===== src/rtl/mem_arb_if.sv =====
// Bus bundle between the SISC requesters (fetch, data), the memory model and mem_arb.
// The arbiter attaches through the slave modport; the environment drives through master.
interface mem_arb_if #(
    parameter int AW = 16,
    parameter int DW = 32
);
    logic          if_req;
    logic [AW-1:0] if_addr;
    logic          if_gnt;
    logic          if_rvalid;
    logic [DW-1:0] if_rdata;

    logic          dm_req;
    logic          dm_we;
    logic [AW-1:0] dm_addr;
    logic [DW-1:0] dm_wdata;
    logic          dm_gnt;
    logic          dm_rvalid;
    logic [DW-1:0] dm_rdata;

    logic          mem_en;
    logic          mem_we;
    logic [AW-1:0] mem_addr;
    logic [DW-1:0] mem_wdata;
    logic [DW-1:0] mem_rdata;

    modport slave (
        input  if_req, if_addr, dm_req, dm_we, dm_addr, dm_wdata, mem_rdata,
        output if_gnt, if_rvalid, if_rdata, dm_gnt, dm_rvalid, dm_rdata,
        output mem_en, mem_we, mem_addr, mem_wdata
    );

    modport master (
        output if_req, if_addr, dm_req, dm_we, dm_addr, dm_wdata, mem_rdata,
        input  if_gnt, if_rvalid, if_rdata, dm_gnt, dm_rvalid, dm_rdata,
        input  mem_en, mem_we, mem_addr, mem_wdata
    );
endinterface


===== src/rtl/mem_arb.sv =====
// Unified-memory arbiter for SISC: fetch vs data path, one outstanding access at a time.
// Define MEM_ARB_STATS_EN to add saturating grant/stall statistics outputs.
module mem_arb #(
    parameter int AW         = 16,
    parameter int DW         = 32,
    parameter int MEM_LAT    = 2,
    parameter int STARVE_MAX = 4
) (
    input  logic          clk,
    input  logic          rst,
    mem_arb_if.slave      bus,
    output logic          busy
`ifdef MEM_ARB_STATS_EN
    ,
    output logic [15:0]   stat_if,
    output logic [15:0]   stat_dm,
    output logic [15:0]   stat_stall
`endif
);
    localparam int CW = (MEM_LAT > 1) ? $clog2(MEM_LAT) : 1;
    localparam int SW = $clog2(STARVE_MAX + 1);

    typedef enum logic [1:0] {IDLE, ACCESS, WAIT, RESP} state_t;

    state_t        state, state_nxt;
    logic [CW-1:0] cnt, cnt_nxt;
    logic [SW-1:0] starve_cnt;
    logic          win_if;
    logic          lat_we;
    logic [AW-1:0] lat_addr;
    logic [DW-1:0] lat_wdata;
    logic [DW-1:0] if_rdata_q;
    logic [DW-1:0] dm_rdata_q;
    logic          load;
    logic          capture;
    logic          pick_if;

    assign pick_if = bus.if_req && (!bus.dm_req || starve_cnt == SW'(STARVE_MAX));

    always_comb begin
        state_nxt = state;
        cnt_nxt   = cnt;
        load      = 1'b0;
        capture   = 1'b0;
        case (state)
            IDLE, RESP: begin
                if (bus.if_req || bus.dm_req) begin
                    load      = 1'b1;
                    state_nxt = ACCESS;
                end else begin
                    state_nxt = IDLE;
                end
            end
            ACCESS: begin
                state_nxt = WAIT;
                cnt_nxt   = CW'(MEM_LAT - 1);
            end
            WAIT: begin
                if (cnt == '0) begin
                    capture   = 1'b1;
                    state_nxt = RESP;
                end else begin
                    cnt_nxt = cnt - 1'b1;
                end
            end
            default: state_nxt = IDLE;
        endcase
    end

    always_ff @(posedge clk) begin
        if (rst) begin
            state      <= IDLE;
            cnt        <= '0;
            starve_cnt <= '0;
            win_if     <= 1'b0;
            lat_we     <= 1'b0;
            lat_addr   <= '0;
            lat_wdata  <= '0;
            if_rdata_q <= '0;
            dm_rdata_q <= '0;
        end else begin
            state <= state_nxt;
            cnt   <= cnt_nxt;
            if (load) begin
                win_if   <= pick_if;
                lat_we   <= !pick_if && bus.dm_we;
                lat_addr <= pick_if ? bus.if_addr : bus.dm_addr;
                if (!pick_if)
                    lat_wdata <= bus.dm_wdata;
            end
            // A dropped fetch request forgets any accumulated starvation.
            if (!bus.if_req)
                starve_cnt <= '0;
            else if (load) begin
                if (pick_if)
                    starve_cnt <= '0;
                else if (starve_cnt != SW'(STARVE_MAX))
                    starve_cnt <= starve_cnt + 1'b1;
            end
            if (capture && !lat_we) begin
                if (win_if)
                    if_rdata_q <= bus.mem_rdata;
                else
                    dm_rdata_q <= bus.mem_rdata;
            end
        end
    end

    assign bus.if_gnt    = (state == ACCESS) && win_if;
    assign bus.dm_gnt    = (state == ACCESS) && !win_if;
    assign bus.mem_en    = (state == ACCESS);
    assign bus.mem_we    = (state == ACCESS) && lat_we;
    assign bus.mem_addr  = lat_addr;
    assign bus.mem_wdata = lat_wdata;
    assign bus.if_rvalid = (state == RESP) && win_if;
    assign bus.dm_rvalid = (state == RESP) && !win_if;
    assign bus.if_rdata  = if_rdata_q;
    assign bus.dm_rdata  = dm_rdata_q;
    assign busy          = (state != IDLE);

`ifdef MEM_ARB_STATS_EN
    always_ff @(posedge clk) begin
        if (rst) begin
            stat_if    <= '0;
            stat_dm    <= '0;
            stat_stall <= '0;
        end else begin
            if (bus.if_gnt && stat_if != '1)
                stat_if <= stat_if + 1'b1;
            if (bus.dm_gnt && stat_dm != '1)
                stat_dm <= stat_dm + 1'b1;
            if ((bus.if_req || bus.dm_req) && !(bus.if_gnt || bus.dm_gnt) && stat_stall != '1)
                stat_stall <= stat_stall + 1'b1;
        end
    end
`endif
endmodule


===== src/flat_wrapper.sv =====
// flat-port wrapper written by rule: the top's interface ports become plain ports
module mem_arb_flat 
#(
    parameter int AW         = 16,
    parameter int DW         = 32,
    parameter int MEM_LAT    = 2,
    parameter int STARVE_MAX = 4
)
  (clk, rst, busy, bus_if_req, bus_if_addr, bus_dm_req, bus_dm_we, bus_dm_addr, bus_dm_wdata, bus_mem_rdata, bus_if_gnt, bus_if_rvalid, bus_if_rdata, bus_dm_gnt, bus_dm_rvalid, bus_dm_rdata, bus_mem_en, bus_mem_we, bus_mem_addr, bus_mem_wdata);
  mem_arb_if #(.AW(AW), .DW(DW)) bus_i ();
  input  logic clk;
  input  logic rst;
  output logic busy;
  input wire logic [$bits(bus_i.if_req)-1:0] bus_if_req;
  input wire logic [$bits(bus_i.if_addr)-1:0] bus_if_addr;
  input wire logic [$bits(bus_i.dm_req)-1:0] bus_dm_req;
  input wire logic [$bits(bus_i.dm_we)-1:0] bus_dm_we;
  input wire logic [$bits(bus_i.dm_addr)-1:0] bus_dm_addr;
  input wire logic [$bits(bus_i.dm_wdata)-1:0] bus_dm_wdata;
  input wire logic [$bits(bus_i.mem_rdata)-1:0] bus_mem_rdata;
  output wire logic [$bits(bus_i.if_gnt)-1:0] bus_if_gnt;
  output wire logic [$bits(bus_i.if_rvalid)-1:0] bus_if_rvalid;
  output wire logic [$bits(bus_i.if_rdata)-1:0] bus_if_rdata;
  output wire logic [$bits(bus_i.dm_gnt)-1:0] bus_dm_gnt;
  output wire logic [$bits(bus_i.dm_rvalid)-1:0] bus_dm_rvalid;
  output wire logic [$bits(bus_i.dm_rdata)-1:0] bus_dm_rdata;
  output wire logic [$bits(bus_i.mem_en)-1:0] bus_mem_en;
  output wire logic [$bits(bus_i.mem_we)-1:0] bus_mem_we;
  output wire logic [$bits(bus_i.mem_addr)-1:0] bus_mem_addr;
  output wire logic [$bits(bus_i.mem_wdata)-1:0] bus_mem_wdata;
  assign bus_i.if_req = bus_if_req;
  assign bus_i.if_addr = bus_if_addr;
  assign bus_i.dm_req = bus_dm_req;
  assign bus_i.dm_we = bus_dm_we;
  assign bus_i.dm_addr = bus_dm_addr;
  assign bus_i.dm_wdata = bus_dm_wdata;
  assign bus_i.mem_rdata = bus_mem_rdata;
  assign bus_if_gnt = bus_i.if_gnt;
  assign bus_if_rvalid = bus_i.if_rvalid;
  assign bus_if_rdata = bus_i.if_rdata;
  assign bus_dm_gnt = bus_i.dm_gnt;
  assign bus_dm_rvalid = bus_i.dm_rvalid;
  assign bus_dm_rdata = bus_i.dm_rdata;
  assign bus_mem_en = bus_i.mem_en;
  assign bus_mem_we = bus_i.mem_we;
  assign bus_mem_addr = bus_i.mem_addr;
  assign bus_mem_wdata = bus_i.mem_wdata;
  mem_arb #(.AW(AW), .DW(DW), .MEM_LAT(MEM_LAT), .STARVE_MAX(STARVE_MAX)) u_core (.clk(clk), .rst(rst), .bus(bus_i), .busy(busy));
endmodule

===== config.mk =====
export PLATFORM = asap7
export DESIGN_NAME = mem_arb_flat
export DESIGN_NICKNAME = d
export VERILOG_FILES = /design/src/rtl/mem_arb_if.sv /design/src/rtl/mem_arb.sv /design/src/flat_wrapper.sv
export SDC_FILE = /design/constraint.sdc
export NUM_CORES = 1
export LEC_CHECK = 0
export BUFFER_PORTS_ARGS = -buffer_cell BUFx2_ASAP7_75t_R
export CORE_AREA = 1.2 1.2 14.6 14.8
export CORNER = WC
export DETAILED_ROUTE_END_ITERATION = 16
export DIE_AREA = 0 0 15.8 16
export GPL_TIMING_DRIVEN = 1
export PLACE_DENSITY = 0.87
export RECOVER_POWER = 100
export SLEW_MARGIN = 20
export SYNTH_ARGS = -nofsm -noshare
export SYNTH_HDL_FRONTEND = slang
export SYNTH_SLANG_ARGS = --single-unit

===== constraint.sdc =====
# times in ps, capacitances in fF
create_clock -name clk -period 390 [get_ports clk]
set_input_delay 19.5 -clock clk [delete_from_list [all_inputs] [get_ports clk]]
set_output_delay 19.5 -clock clk [all_outputs]
set_load 1 [all_outputs]

## Word level (Yosys, flattened, before mapping)

Cells that the tools add are included.

| cells by class | value |
|---|---|
| reduce and logical (&&, ||, !) cells | 24 |
| eq/ne operators | 6 |
| add/sub/neg operators | 2 |
| mux-type cells | 12 |
| bitwise gates (word level) | 3 |

Operators with widths:

| cell | count |
|---|---|
| $mux 16 | 1 |
| $logic_and 1x1->1 | 8 |
| $reduce_and 2->1 | 4 |
| $mux 1 | 6 |
| $mux 3 | 2 |
| $pmux 2 s3 | 1 |
| $reduce_bool 2->1 | 3 |
| $eq 2x2->1 const B | 2 |
| $logic_not 1->1 | 4 |
| $reduce_or 2->1 | 2 |
| $add 3x1->3 const B | 1 |
| $eq 3x3->1 const B | 1 |
| $ne 3x3->1 const B | 1 |
| $not 1->1 | 3 |
| $eq 2x1->1 const B | 1 |
| $logic_not 2->1 | 1 |
| $logic_or 1x1->1 | 2 |
| $mux 2 | 1 |
| $ne 2x2->1 const B | 1 |
| $pmux 1 s2 | 1 |
| $sub 1x1->1 const B | 1 |

| storage, ports and cells | value |
|---|---|
| flip-flop bits (word level) | 120 |
| logic and storage cells | 56 |
| output and inout bits | 119 |
| bits of input ports | 101 |

## Depth between registers and ports, before layout

Gate-level depths: netlist of run 1.

| logic depth | value |
|---|---|
| word-level depth | 5 |
| gate-level depth with buffers | 8 |
| depth with buffers taken out | 4 |

## Worst setup path after synthesis of run 1

OpenSTA, ideal clock, no wires.

| timing path | value |
|---|---|
| path type | register -> register |
| from | reg u_core.state[0] |
| to | reg u_core.lat_addr[14] (netlist: u_core.bus.mem_addr[14]) |
| path buffers | 4 |
| arrival | 401.3 ps |
| cell stages (with the launch flop) | 9 |
| data required time | 382.1 ps |
| path slack | -19.2 ps |
| clock period less this slack | 409.2 ps |
| library setup time | 7.9 ps |
| path through | DFFHQNx1 BUFx6f XNOR2x2 OAI21x1 BUFx6f BUFx6f AO21x1 OA211x2 BUFx6f |

| on the way | value |
|---|---|
| cells in the longest elaborated chain, start to end | 3 |
| elaborated cells on any way between the ends | 4 |

RTL lines:

| element | RTL line | text |
|---|---|---|
| from (decl) | mem_arb.sv:25 | `state_t state, state_nxt;` |
| from (signal assigned) | mem_arb.sv:82 | `state <= state_nxt;` |
| $eq 2x2->1 / $logic_not 2->1 (equally long branches) | mem_arb.sv:45 | `case (state)` |
| $reduce_or 2->1 (*) | mem_arb.sv:45 |  |
| $mux 1 (*) | mem_arb.sv:45 |  |
| to (signal assigned) | mem_arb.sv:87 | `lat_addr <= pick_if ? bus.if_addr : bus.dm_addr;` |
| to (decl) | mem_arb.sv:30 | `logic [AW-1:0] lat_addr;` |

Every way passes the cells marked *; elsewhere a longest branch is shown, timed or not.
A chain may end at the register's enable or synchronous reset.

## Worst setup path after layout of run 1

| timing path | value |
|---|---|
| from | reg u_core.win_if |
| to | reg u_core.dm_rdata_q[6] (netlist: u_core.bus.dm_rdata[6]) |

| on the way | value |
|---|---|
| cells in the longest elaborated chain, start to end | 2 |

RTL lines:

| element | RTL line | text |
|---|---|---|
| from (decl) | mem_arb.sv:28 | `logic win_if;` |
| from (signal assigned) | mem_arb.sv:85 | `win_if <= pick_if;` |
| $not 1->1 (no line) | - |  |
| $reduce_and 2->1 (no line) | - |  |
| to (signal assigned) | mem_arb.sv:104 | `dm_rdata_q <= bus.mem_rdata;` |
| to (decl) | mem_arb.sv:33 | `logic [DW-1:0] dm_rdata_q;` |

Every way passes these cells.

==> impl_metrics.py, run 1 <==
metrics = {
    "outcome": {
        "status": "finished, final reports clean",
    },
    "synthesis": {
        "netlist_instances": 713,
        "synthArstFlopShare": 0,
        "synth_most_common_cell": "BUFx2",
        "ys_top_cells_by_area": "DFFHQNx1 42%, OA211x2 16%, BUFx2 13%, NAND2x1 8.8%, INVx1 7.4%",
        "ys_warn_count": 1,
        "synth.cell_area_um2": 82.9,
        "ys_types": 25,
        "synth_top_area_frac": 0.422,
        "yosys-top-cells-count": "146 x BUFx2, 140 x INVx1, 120 x DFFHQNx1",
        "synth_seq_cells": 120,
        "syn-num-nets": 814,
        "syn_area_per_cell_um2": 0.116,
        "post-synth-top-area-cell": "DFFHQNx1",
        "synth_top_flop_cell": "DFFHQNx1",
        "ys_seq_area_frac": 0.422,
    },
    "timing": {
        "worst_pin_slew_ps": 117,
        "holdWs_ps": 4.47,
        "rsz0062_at_grt": "yes",
        "period_minus_slack_ps": 389,
        "finalHoldViolCount": 0,
        "drv_slew": 0,
        "final.setup.worst_slack_ps": 0.975,
        "finalCritPeriodShare": 0.998,
        "skew_ps": 7.30,
        "finalSetupViolCount": 0,
        "fmax_ghz": 2.57,
        "slew_headroom": 0.633,
    },
    "global_routing": {
        "grt_overflow": 0,
        "grt_busiest_layer": "M2",
        "m4_usage": 0.0628,
        "grt_pass1_wl_mm": 3.28,
        "grt_pass1_vias": 6755,
        "grt_use_m2": 0.196,
        "grt_max_degree": 44,
        "grt_use_total": 0.100,
        "use_m3": 0.195,
    },
    "critical_path": {
        "path_max_fanout": 28,
        "required_ps": 489,
        "path_class": "reg2reg",
        "end_kind": "flip-flop",
        "cp.arrival_ps": 488,
        "startpoint_type": "flip-flop",
    },
    "run": {
        "maxCapViolCount": 0,
    },
    "floorplan": {
        "die_height_um": 16,
        "core-area_um2": 176,
        "die_w_um": 15.8,
        "start_util": 0.470,
        "row_count": 49,
        "dieArea_um2": 253,
        "pin_count": 220,
    },
    "worst_hold_path": {
        "min_path_type": "in2reg",
    },
    "final_layout": {
        "multiInputGateArea_um2": 29.6,
        "syn_to_final_growth_pct": 37.4,
        "regArea_um2": 35.0,
        "fin_area_um2": 114,
        "layout-drive-gt1-share": 0.593,
        "fill_cells": 746,
        "antenna_cells": 0,
        "nets": 1139,
    },
    "routing": {
        "antenna_left": 0,
        "wl_m3_mm": 1.08,
        "drtPass1Iterations": 4,
        "routed_via_density": 6.25,
        "routed-wl-m4_um": 334,
        "routed_wirelength_mm": 2.22,
        "wl_m2_um": 693,
        "drcViolationCount": 0,
        "initialDrtViolationCount": 138,
        "vias": 7179,
        "wl_per_cell_um": 1.93,
    },
    "clock_tree": {
        "cts_tree": "built",
        "clockBufferDepth": 2,
        "clock_latency_ps": 120,
        "htree_levels": 4,
        "clkSlewWorstSetupHoldPaths_ps": 21,
        "cts_root_buffer": "BUFx4",
        "clkSinkCount": 120,
        "cts_buffers": 17,
    },
    "placed_design": {
        "postPlaceCellArea_um2": 91.8,
        "place_hpwl_mm": 1.31,
        "port_buffers": 219,
        "pre_cts_ws_ps": 12.2,
        "gp_congestion": 0.566,
    },
    "power": {
        "powerDensity_nw_per_um2": 12700,
        "p_leak_nw": 1540,
        "power_mw": 1.44,
        "ir_worst_vdd_v": 0.00424,
    },
}
## final cells by class
class                   count  area share
flip-flops and latches    120       0.307
repair buffers            465       0.303
multi-input cells         294       0.260
inverters                 140      0.0543
clock buffers              29      0.0494
well taps                  98      0.0251
clock inverters             2     0.00128
## layout by cell type, fill, tap and decap left out, types with 4 or more instances in the layout
cell type,count
NOR2x1,22
INVx1,138
BUFx6f,5
BUFx3,7
AO21x1,17
AND2x2,4
OR3x1,33
BUFx4f,6
BUFx2,452
BUFx10,20
INVx3,4
DFFHQNx1,120
AND3x1,5
OA211x2,114
NAND2x1,83
## path summary, 6_finish.rpt
kind	startpoint	to	cells after the start	slack, ps
max	u_core.win_if	u_core.bus.dm_rdata[6]	6	1
min	bus_mem_rdata[12]	u_core.bus.if_rdata[12]	4	4
max reg2reg	u_core.win_if	u_core.bus.dm_rdata[6]	6	1
min reg2reg	u_core.lat_we	u_core.lat_we	2	109
## metal layers
| metal | vias to the layer above | share of wire |
|---|---|---|
| M1 | 2805 | - |
| M2 | 3637 | 0.31 |
| M3 | 606 | 0.49 |
| M4 | 131 | 0.15 |
| M5 | 0 | 0.051 |
| M6 | 0 | 0 |
| M7 | - | 0 |
## cell families (layout without fill, tap and decap cells)
family / after synthesis / in the layout / synth area share
buf+inv: 299 / 636 / 0.221
compound gates: 139 / 139 / 0.190
xor+xnor: 2 / 2 / 0.00387
fa+ha+maj: 1 / 1 / 0.00158
flops: 120 / 120 / 0.422
simple gates: 152 / 152 / 0.161
## where the power goes
part	internal [mW]	total (mW)	switching, mW
Combinational	0.307	0.582	0.274
Clock	0.232	0.346	0.114
Sequential	0.460	0.514	0.0537
Total	0.999	1.44	0.442
## worst max-delay path: stages (launching register included)
cell and delay (ps):
DFFHQNx1 100, INVx1 28, OR4x1 78, BUFx10 55, NAND2x1 25, OA211x2 42
BUFx2 28
## per-stage QoR
stage          cells  TNS [ps]  utilization
3_5_place_dp     895         0        0.520
5_1_grt         1148     -6.45        0.646
3_3_place_gp     895         0        0.520
4_1_cts         1112         0        0.630
6_report        1148         0        0.646
2_1_floorplan    713      -689            -
## sequential cells by signal, indices dropped and copies added (netlist names)
register and count:
u_core.bus.dm_rdata 32, u_core.bus.if_rdata 32, u_core.bus.mem_addr 16, u_core.bus.mem_wdata 32, u_core.cnt 1, u_core.lat_we 1
u_core.starve_cnt 3, u_core.state 2, u_core.win_if 1
## repair_timing
item	4_1_cts	5_1_grt
setup buffers	0	1
cloned	0	0
gates resized for setup	1	6
hold endpoints to repair	120	55
hold buffers	186	35
endpoints found under the setup margin	4	15
No activity file was read; power rests on OpenSTA's default activity.
==> inputs of run 2 (changes only) <==
CORE_AREA = 1.2 1.2 18 18.2   (was 1.2 1.2 14.6 14.8)
CTS_CLUSTER_DIAMETER = 50   (was not set)
DIE_AREA = 0 0 19.2 19.4   (was 0 0 15.8 16)
PLACE_DENSITY = 0.64   (was 0.87)
==> run 2 against run 1 <==
Effect of this change:
- sequential share of layout area fell by 0.53 points
- via count down 1.7%
- die area grew 47%
- final area is 1.8% higher
- worst hold slack better by 0.63 ps
==> impl_metrics.py, run 2 (same netlist as run 1, synthesis figures left out) <==
metrics = {
    "final_layout": {
        "finalNonFillerCells": 1186,
        "layout-drive-gt1-share": 0.599,
        "antenna_cells": 0,
        "mostFrequentLayoutCell": "BUFx2",
        "fin_area_um2": 116,
        "syn_to_final_growth_pct": 39.8,
        "final_cell_mix": "459 x BUFx2, 138 x INVx1, 120 x DFFHQNx1",
        "nets": 1150,
        "fill_cells": 1308,
    },
    "routing": {
        "wl_m2_um": 819,
        "antenna_left": 0,
        "drtPass1Iterations": 3,
        "routed-wl-m4_um": 293,
        "routed_via_density": 5.95,
        "wl_per_cell_um": 1.81,
        "wl_m3_um": 945,
        "initialDrtViolationCount": 155,
        "vias": 7057,
        "drcViolationCount": 0,
        "routed_wirelength_mm": 2.15,
    },
    "placed_design": {
        "dpl.cell_count": 920,
        "gp_congestion": 0.542,
        "place_hpwl_mm": 1.39,
        "postPlaceCellArea_um2": 92.8,
        "port_buffers": 219,
    },
    "critical_path": {
        "cp.arrival_ps": 495,
        "slowest_stage": "DFFHQNx1",
        "path_cells": "AND2x2, AO32x2, BUFx10, AO21x1, OA211x2, BUFx2",
        "startpoint_type": "flip-flop",
        "end_kind": "flip-flop",
        "cpPeakStageDelay_ps": 79,
        "path_class": "reg2reg",
        "required_ps": 503,
        "path_max_fanout": 50,
        "crit_family": "compound AO/OA/AOI/OAI gates",
        "cp_num_buf_inv": 2,
    },
    "timing": {
        "worst_pin_slew_ps": 135,
        "finalSetupViolCount": 0,
        "fmax_ghz": 2.62,
        "finalCritPeriodShare": 0.979,
        "skew_ps": 9.26,
        "slew_headroom": 0.579,
        "holdWs_ps": 5.09,
        "drv_slew": 0,
        "period_minus_slack_ps": 382,
        "finalHoldViolCount": 0,
    },
    "outcome": {
        "status": "finished, final reports clean",
    },
    "clock_tree": {
        "cts_root_buffer": "BUFx4",
        "cts_buffers": 17,
        "clockBufferDepth": 2,
        "htree_levels": 4,
        "clkSinkCount": 120,
        "clock_latency_ps": 122,
        "cts_tree": "built",
        "clkSlewWorstSetupHoldPaths_ps": 22,
    },
    "floorplan": {
        "die_height_um": 19.4,
        "dieArea_um2": 372,
        "start_util": 0.296,
        "row_count": 62,
        "core-area_um2": 280,
        "pin_count": 220,
        "die_w_um": 19.2,
    },
    "global_routing": {
        "m4_usage": 0.0446,
        "grt_use_total": 0.0659,
        "grt_use_m2": 0.142,
        "grt_pass1_vias": 6374,
        "grt_pass1_wl_mm": 3.19,
        "use_m3": 0.116,
        "grt_max_degree": 51,
        "grt_busiest_layer": "M2",
        "grt_overflow": 0,
    },
    "worst_hold_path": {
        "min_path_type": "in2reg",
    },
    "power": {
        "p_leak_nw": 1560,
        "powerDensity_nw_per_um2": 12400,
        "clkPwrFrac": 0.240,
        "combPwrFrac": 0.405,
        "ir_worst_vdd_v": 0.00339,
        "switching_share": 0.307,
        "p_switching_mw": 0.442,
        "p_seq_frac": 0.356,
        "intPower_mw": 0.994,
    },
    "run": {
        "maxCapViolCount": 0,
    },
}
## run 2: changes by cell type in the layout (fill, tap and decap cells not counted)
cell	delta
AND3x2	+1
AND3x1	-1
BUFx4	+1
INVx3	+2
BUFx4f	-2
BUFx6f	+4
INVx2	+1
BUFx2	+7
INVx5	+2
BUFx3	-4
BUFx10	+1
## run 2: worst reg2reg max path: stages, from the launching register on
cell	delay, ps
DFFHQNx1	79
AND2x2	38
AO32x2	65
BUFx10	55
AO21x1	61
OA211x2	48
BUFx2	31
## run 2: routing by layer
metal	vias to the layer above	share of wire
M7	-	0
M1	2828	-
M4	96	0.14
M3	499	0.44
M2	3634	0.38
M5	0	0.041
M6	0	0
## run 2: worst paths after layout
path / from / end / slack [ps] / depth (start not counted)
worst max register to register: u_core.starve_cnt[1] / u_core.bus.mem_addr[14] / 8 / 6
worst min register to register: u_core.lat_we / u_core.lat_we / 109 / 2
worst max-delay path: u_core.starve_cnt[1] / u_core.bus.mem_addr[14] / 8 / 6
worst min-delay path: bus_if_addr[9] / u_core.bus.mem_addr[9] / 5 / 4
## run 2: power by group through the flow
stage | Clock (mW) | Combinational, mW | Sequential (mW)
3_3_place_gp | 0 | 0.534 | 0.521
4_1_cts | 0.349 | 0.572 | 0.511
3_5_place_dp | 0 | 0.536 | 0.521
5_1_grt | 0.360 | 0.616 | 0.516
6_report | 0.344 | 0.581 | 0.511
2_1_floorplan | 0 | 0.492 | 0.515
## run 2: cell type report
type	count	area (µm²)	share of cell area
Clock buffer	25	5.12	0.0442
Clock inverter	7	0.569	0.00491
Inverter	140	6.17	0.0532
Multi-Input combinational cell	294	29.6	0.255
Sequential cell	120	35.0	0.302
Tap cell	124	3.62	0.0312
Timing Repair Buffer	476	35.9	0.309
## run 2: metrics by stage
step / power, mW / setup WS (ps) / setup TNS (ps) / utilization
after floorplan: 1.01 / -16.4 / -689 / -
after global placement: 1.06 / 21.2 / 0 / 0.331
after detailed placement: 1.06 / 15.7 / 0 / 0.331
after CTS: 1.43 / 5.53 / 0 / 0.402
after global routing: 1.49 / -3.14 / -6.27 / 0.414
final: 1.44 / 8.34 / 0 / 0.414
## run 2: repair_timing
item / CTS / global route
setup buffers: 0 / 0
endpoints found under the setup margin: 1 / 13
gates cloned: 0 / 1
hold buffers: 192 / 41
pin swaps: 0 / 2
hold endpoints to repair: 120 / 36
resized for setup: 2 / 9
==> inputs of run 3 (changes only) <==
ABC_AREA = 1   (was not set)
CORE_AREA = 1.2 1.2 17.7 17.9   (was 1.2 1.2 18 18.2)
DIE_AREA = 0 0 18.9 19.1   (was 0 0 19.2 19.4)
==> run 3 against run 2 <==
Effect of this change:
- register-to-register slack improved by 3 ps
- sequential share of layout area fell by 2.7 points
- combinational power fell by 4.6%
- largest power group unchanged
- first-iteration DRC count fell by 39%
- flip-flop and latch count did not move
- largest cell class unchanged
- via count rose by 3.6%
- fmax rose by 0.87%
==> impl_metrics.py, run 3 <==
metrics = {
    "power": {
        "p_leak_nw": 1660,
        "power_mw": 1.38,
        "powerDensity_nw_per_um2": 10900,
        "ir_worst_vdd_v": 0.00414,
    },
    "routing": {
        "routed_wirelength_mm": 2.24,
        "drtPass1Iterations": 3,
        "vias": 7312,
        "wl_m2_um": 846,
        "antenna_left": 0,
        "drcViolationCount": 0,
        "routed_via_density": 5.70,
        "initialDrtViolationCount": 94,
        "routed-wl-m4_um": 259,
        "wl_m3_mm": 1.04,
        "wl_per_cell_um": 1.75,
    },
    "synthesis": {
        "yosys-top-cells-count": "132 x AOI21x1, 127 x INVx1, 120 x DFFHQNx1",
        "synth.cell_area_um2": 80.4,
        "synth_most_common_cell": "AOI21x1",
        "synth-simple-area-share": 0.105,
        "post-synth-top-area-cell": "DFFHQNx1",
        "synth_fa_ha_area_frac": 0,
        "ys_types": 25,
        "netlist_instances": 621,
        "ys_warn_count": 1,
        "ys_seq_area_frac": 0.435,
        "synth_top_area_frac": 0.435,
        "synth_top_flop_cell": "DFFHQNx1",
        "yosys.area_share.xor_xnor": 0.00617,
        "synth_comb_area_leader": "compound AO/OA/AOI/OAI gates",
        "syn_area_per_cell_um2": 0.129,
        "synth-compound-area-share": 0.334,
        "ys_top_cells_by_area": "DFFHQNx1 44%, AOI21x1 19%, OAI21x1 9.9%, INVx1 6.9%, NAND2x1 6.0%",
        "synth_seq_cells": 120,
        "syn-num-nets": 722,
        "synthArstFlopShare": 0,
    },
    "critical_path": {
        "path_max_fanout": 15,
        "required_ps": 480,
        "crit_family": "simple AND/OR/NAND/NOR gates",
        "path_cells": "BUFx2, XNOR2x1, NAND2x2, INVx4, AND2x4, BUFx6f, NAND2x1, AOI21x1",
        "slowest_stage": "DFFHQNx1",
        "path_class": "reg2reg",
        "crit_cells": 8,
        "cp.arrival_ps": 469,
        "cpPeakStageDelay_ps": 81,
        "r2r.worst_path.cells": 8,
        "end_kind": "flip-flop",
        "cp_num_buf_inv": 3,
        "startpoint_type": "flip-flop",
    },
    "timing": {
        "finalHoldViolCount": 0,
        "finalSetupViolCount": 0,
        "fmax_ghz": 2.64,
        "drv_slew": 0,
        "period_minus_slack_ps": 378,
        "fin_tns_setup_ps": 0,
        "skew_ps": 8.22,
        "slew_headroom": 0.225,
        "worst_pin_slew_ps": 248,
        "finalCritPeriodShare": 0.970,
    },
    "floorplan": {
        "core-area_um2": 270,
        "dieArea_um2": 361,
        "start_util": 0.297,
        "die_w_um": 18.9,
        "pin_count": 220,
        "die_height_um": 19.1,
        "row_count": 61,
    },
    "final_layout": {
        "final_cell_mix": "526 x BUFx2, 132 x AOI21x1, 126 x INVx1",
        "antenna_cells": 0,
        "mostFrequentLayoutCell": "BUFx2",
        "nets": 1248,
        "syn_to_final_growth_pct": 58.2,
        "layout-drive-gt1-share": 0.524,
    },
    "clock_tree": {
        "clkSinkCount": 120,
        "clockBufferDepth": 2,
        "htree_levels": 4,
        "cts_tree": "built",
        "cts_buffers": 17,
        "cts_root_buffer": "BUFx4",
        "clkSlewWorstSetupHoldPaths_ps": 24,
        "clock_latency_ps": 122,
    },
    "placed_design": {
        "place_hpwl_mm": 1.45,
        "gp_congestion": 0.517,
        "port_buffers": 219,
    },
    "global_routing": {
        "grt_pass1_wl_mm": 3.30,
        "grt_overflow": 0,
        "grt_pass1_vias": 6689,
        "grt_use_total": 0.0700,
        "grt_max_degree": 52,
    },
    "outcome": {
        "status": "finished, final reports clean",
    },
    "worst_hold_path": {
        "holdPathStages": 6,
        "min_path_type": "in2reg",
    },
    "run": {
        "maxCapViolCount": 0,
    },
}
==> run 3: final cells by class <==
| type | count | area (µm²) |
|---|---|---|
| Clock inverter | 9 | 1.08 |
| Clock buffer | 23 | 4.93 |
| Multi-Input combinational cell | 332 | 35.9 |
| Timing Repair Buffer | 548 | 41.0 |
| Tap cell | 122 | 3.56 |
| Sequential cell | 120 | 35.0 |
| Fill cell | 1280 | 143 |
| Inverter | 128 | 5.69 |
==> run 3: worst paths after layout <==
check                                              from                       to  slack [ps]
worst min-delay path                    bus_dm_wdata[9]  u_core.bus.mem_wdata[9]           6
worst max-delay path                    u_core.state[0]  u_core.bus.mem_addr[15]          12
worst max register to register          u_core.state[0]  u_core.bus.mem_addr[15]          12
worst min register to register  u_core.bus.if_rdata[30]  u_core.bus.if_rdata[30]          77
==> run 3: per-layer routing <==
layer  GRT usage  part of all wire
M7             0                 0
M6             0                 0
M5        0.0231             0.044
M4        0.0411              0.12
M3         0.129              0.46
M2         0.151              0.38
==> run 3: stage by stage <==
stage | cells | setup slack (ps) | utilization | hold slack (ps) | instance area [µm²]
floorplan | 621 | 5.26 | - | 29.9 | 80.4
global placement | 951 | 25.5 | 0.367 | 59.8 | 99.2
detailed placement | 951 | 25.5 | 0.367 | 60.4 | 99.2
CTS | 1184 | 1.39 | 0.443 | -69.2 | 120
global route | 1282 | -0.824 | 0.470 | 1.78 | 127
finish | 1282 | 11.6 | 0.470 | 5.59 | 127
==> run 3: worst reg2reg max path, stage by stage, from the launching register on <==
cell,delay [ps]
DFFHQNx1,81
BUFx2,36
XNOR2x1,39
NAND2x2,27
INVx4,16
AND2x4,55
BUFx6f,55
NAND2x1,20
AOI21x1,19
==> run 3: power by group <==
part / internal [mW] / total, mW / switching [mW]
Combinational: 0.252 / 0.554 / 0.300
Clock: 0.219 / 0.352 / 0.133
Sequential: 0.430 / 0.476 / 0.0459
Total: 0.901 / 1.38 / 0.479
==> run 3: logic make-up (layout without fill, tap and decap cells) <==
logic type / count (synthesis) / after routing
AO/OA/AOI/OAI: 238 / 238
buffers and inverters: 169 / 708
flip-flops: 120 / 120
AND/OR/NAND/NOR: 91 / 91
XOR/XNOR: 3 / 3
==> run 3: what timing repair did <==
action	in CTS	in global routing
resized for setup	1	8
hold endpoints to repair	116	50
pin swaps	1	0
setup buffers	3	0
endpoints found under the setup margin	4	50
hold buffers	198	98
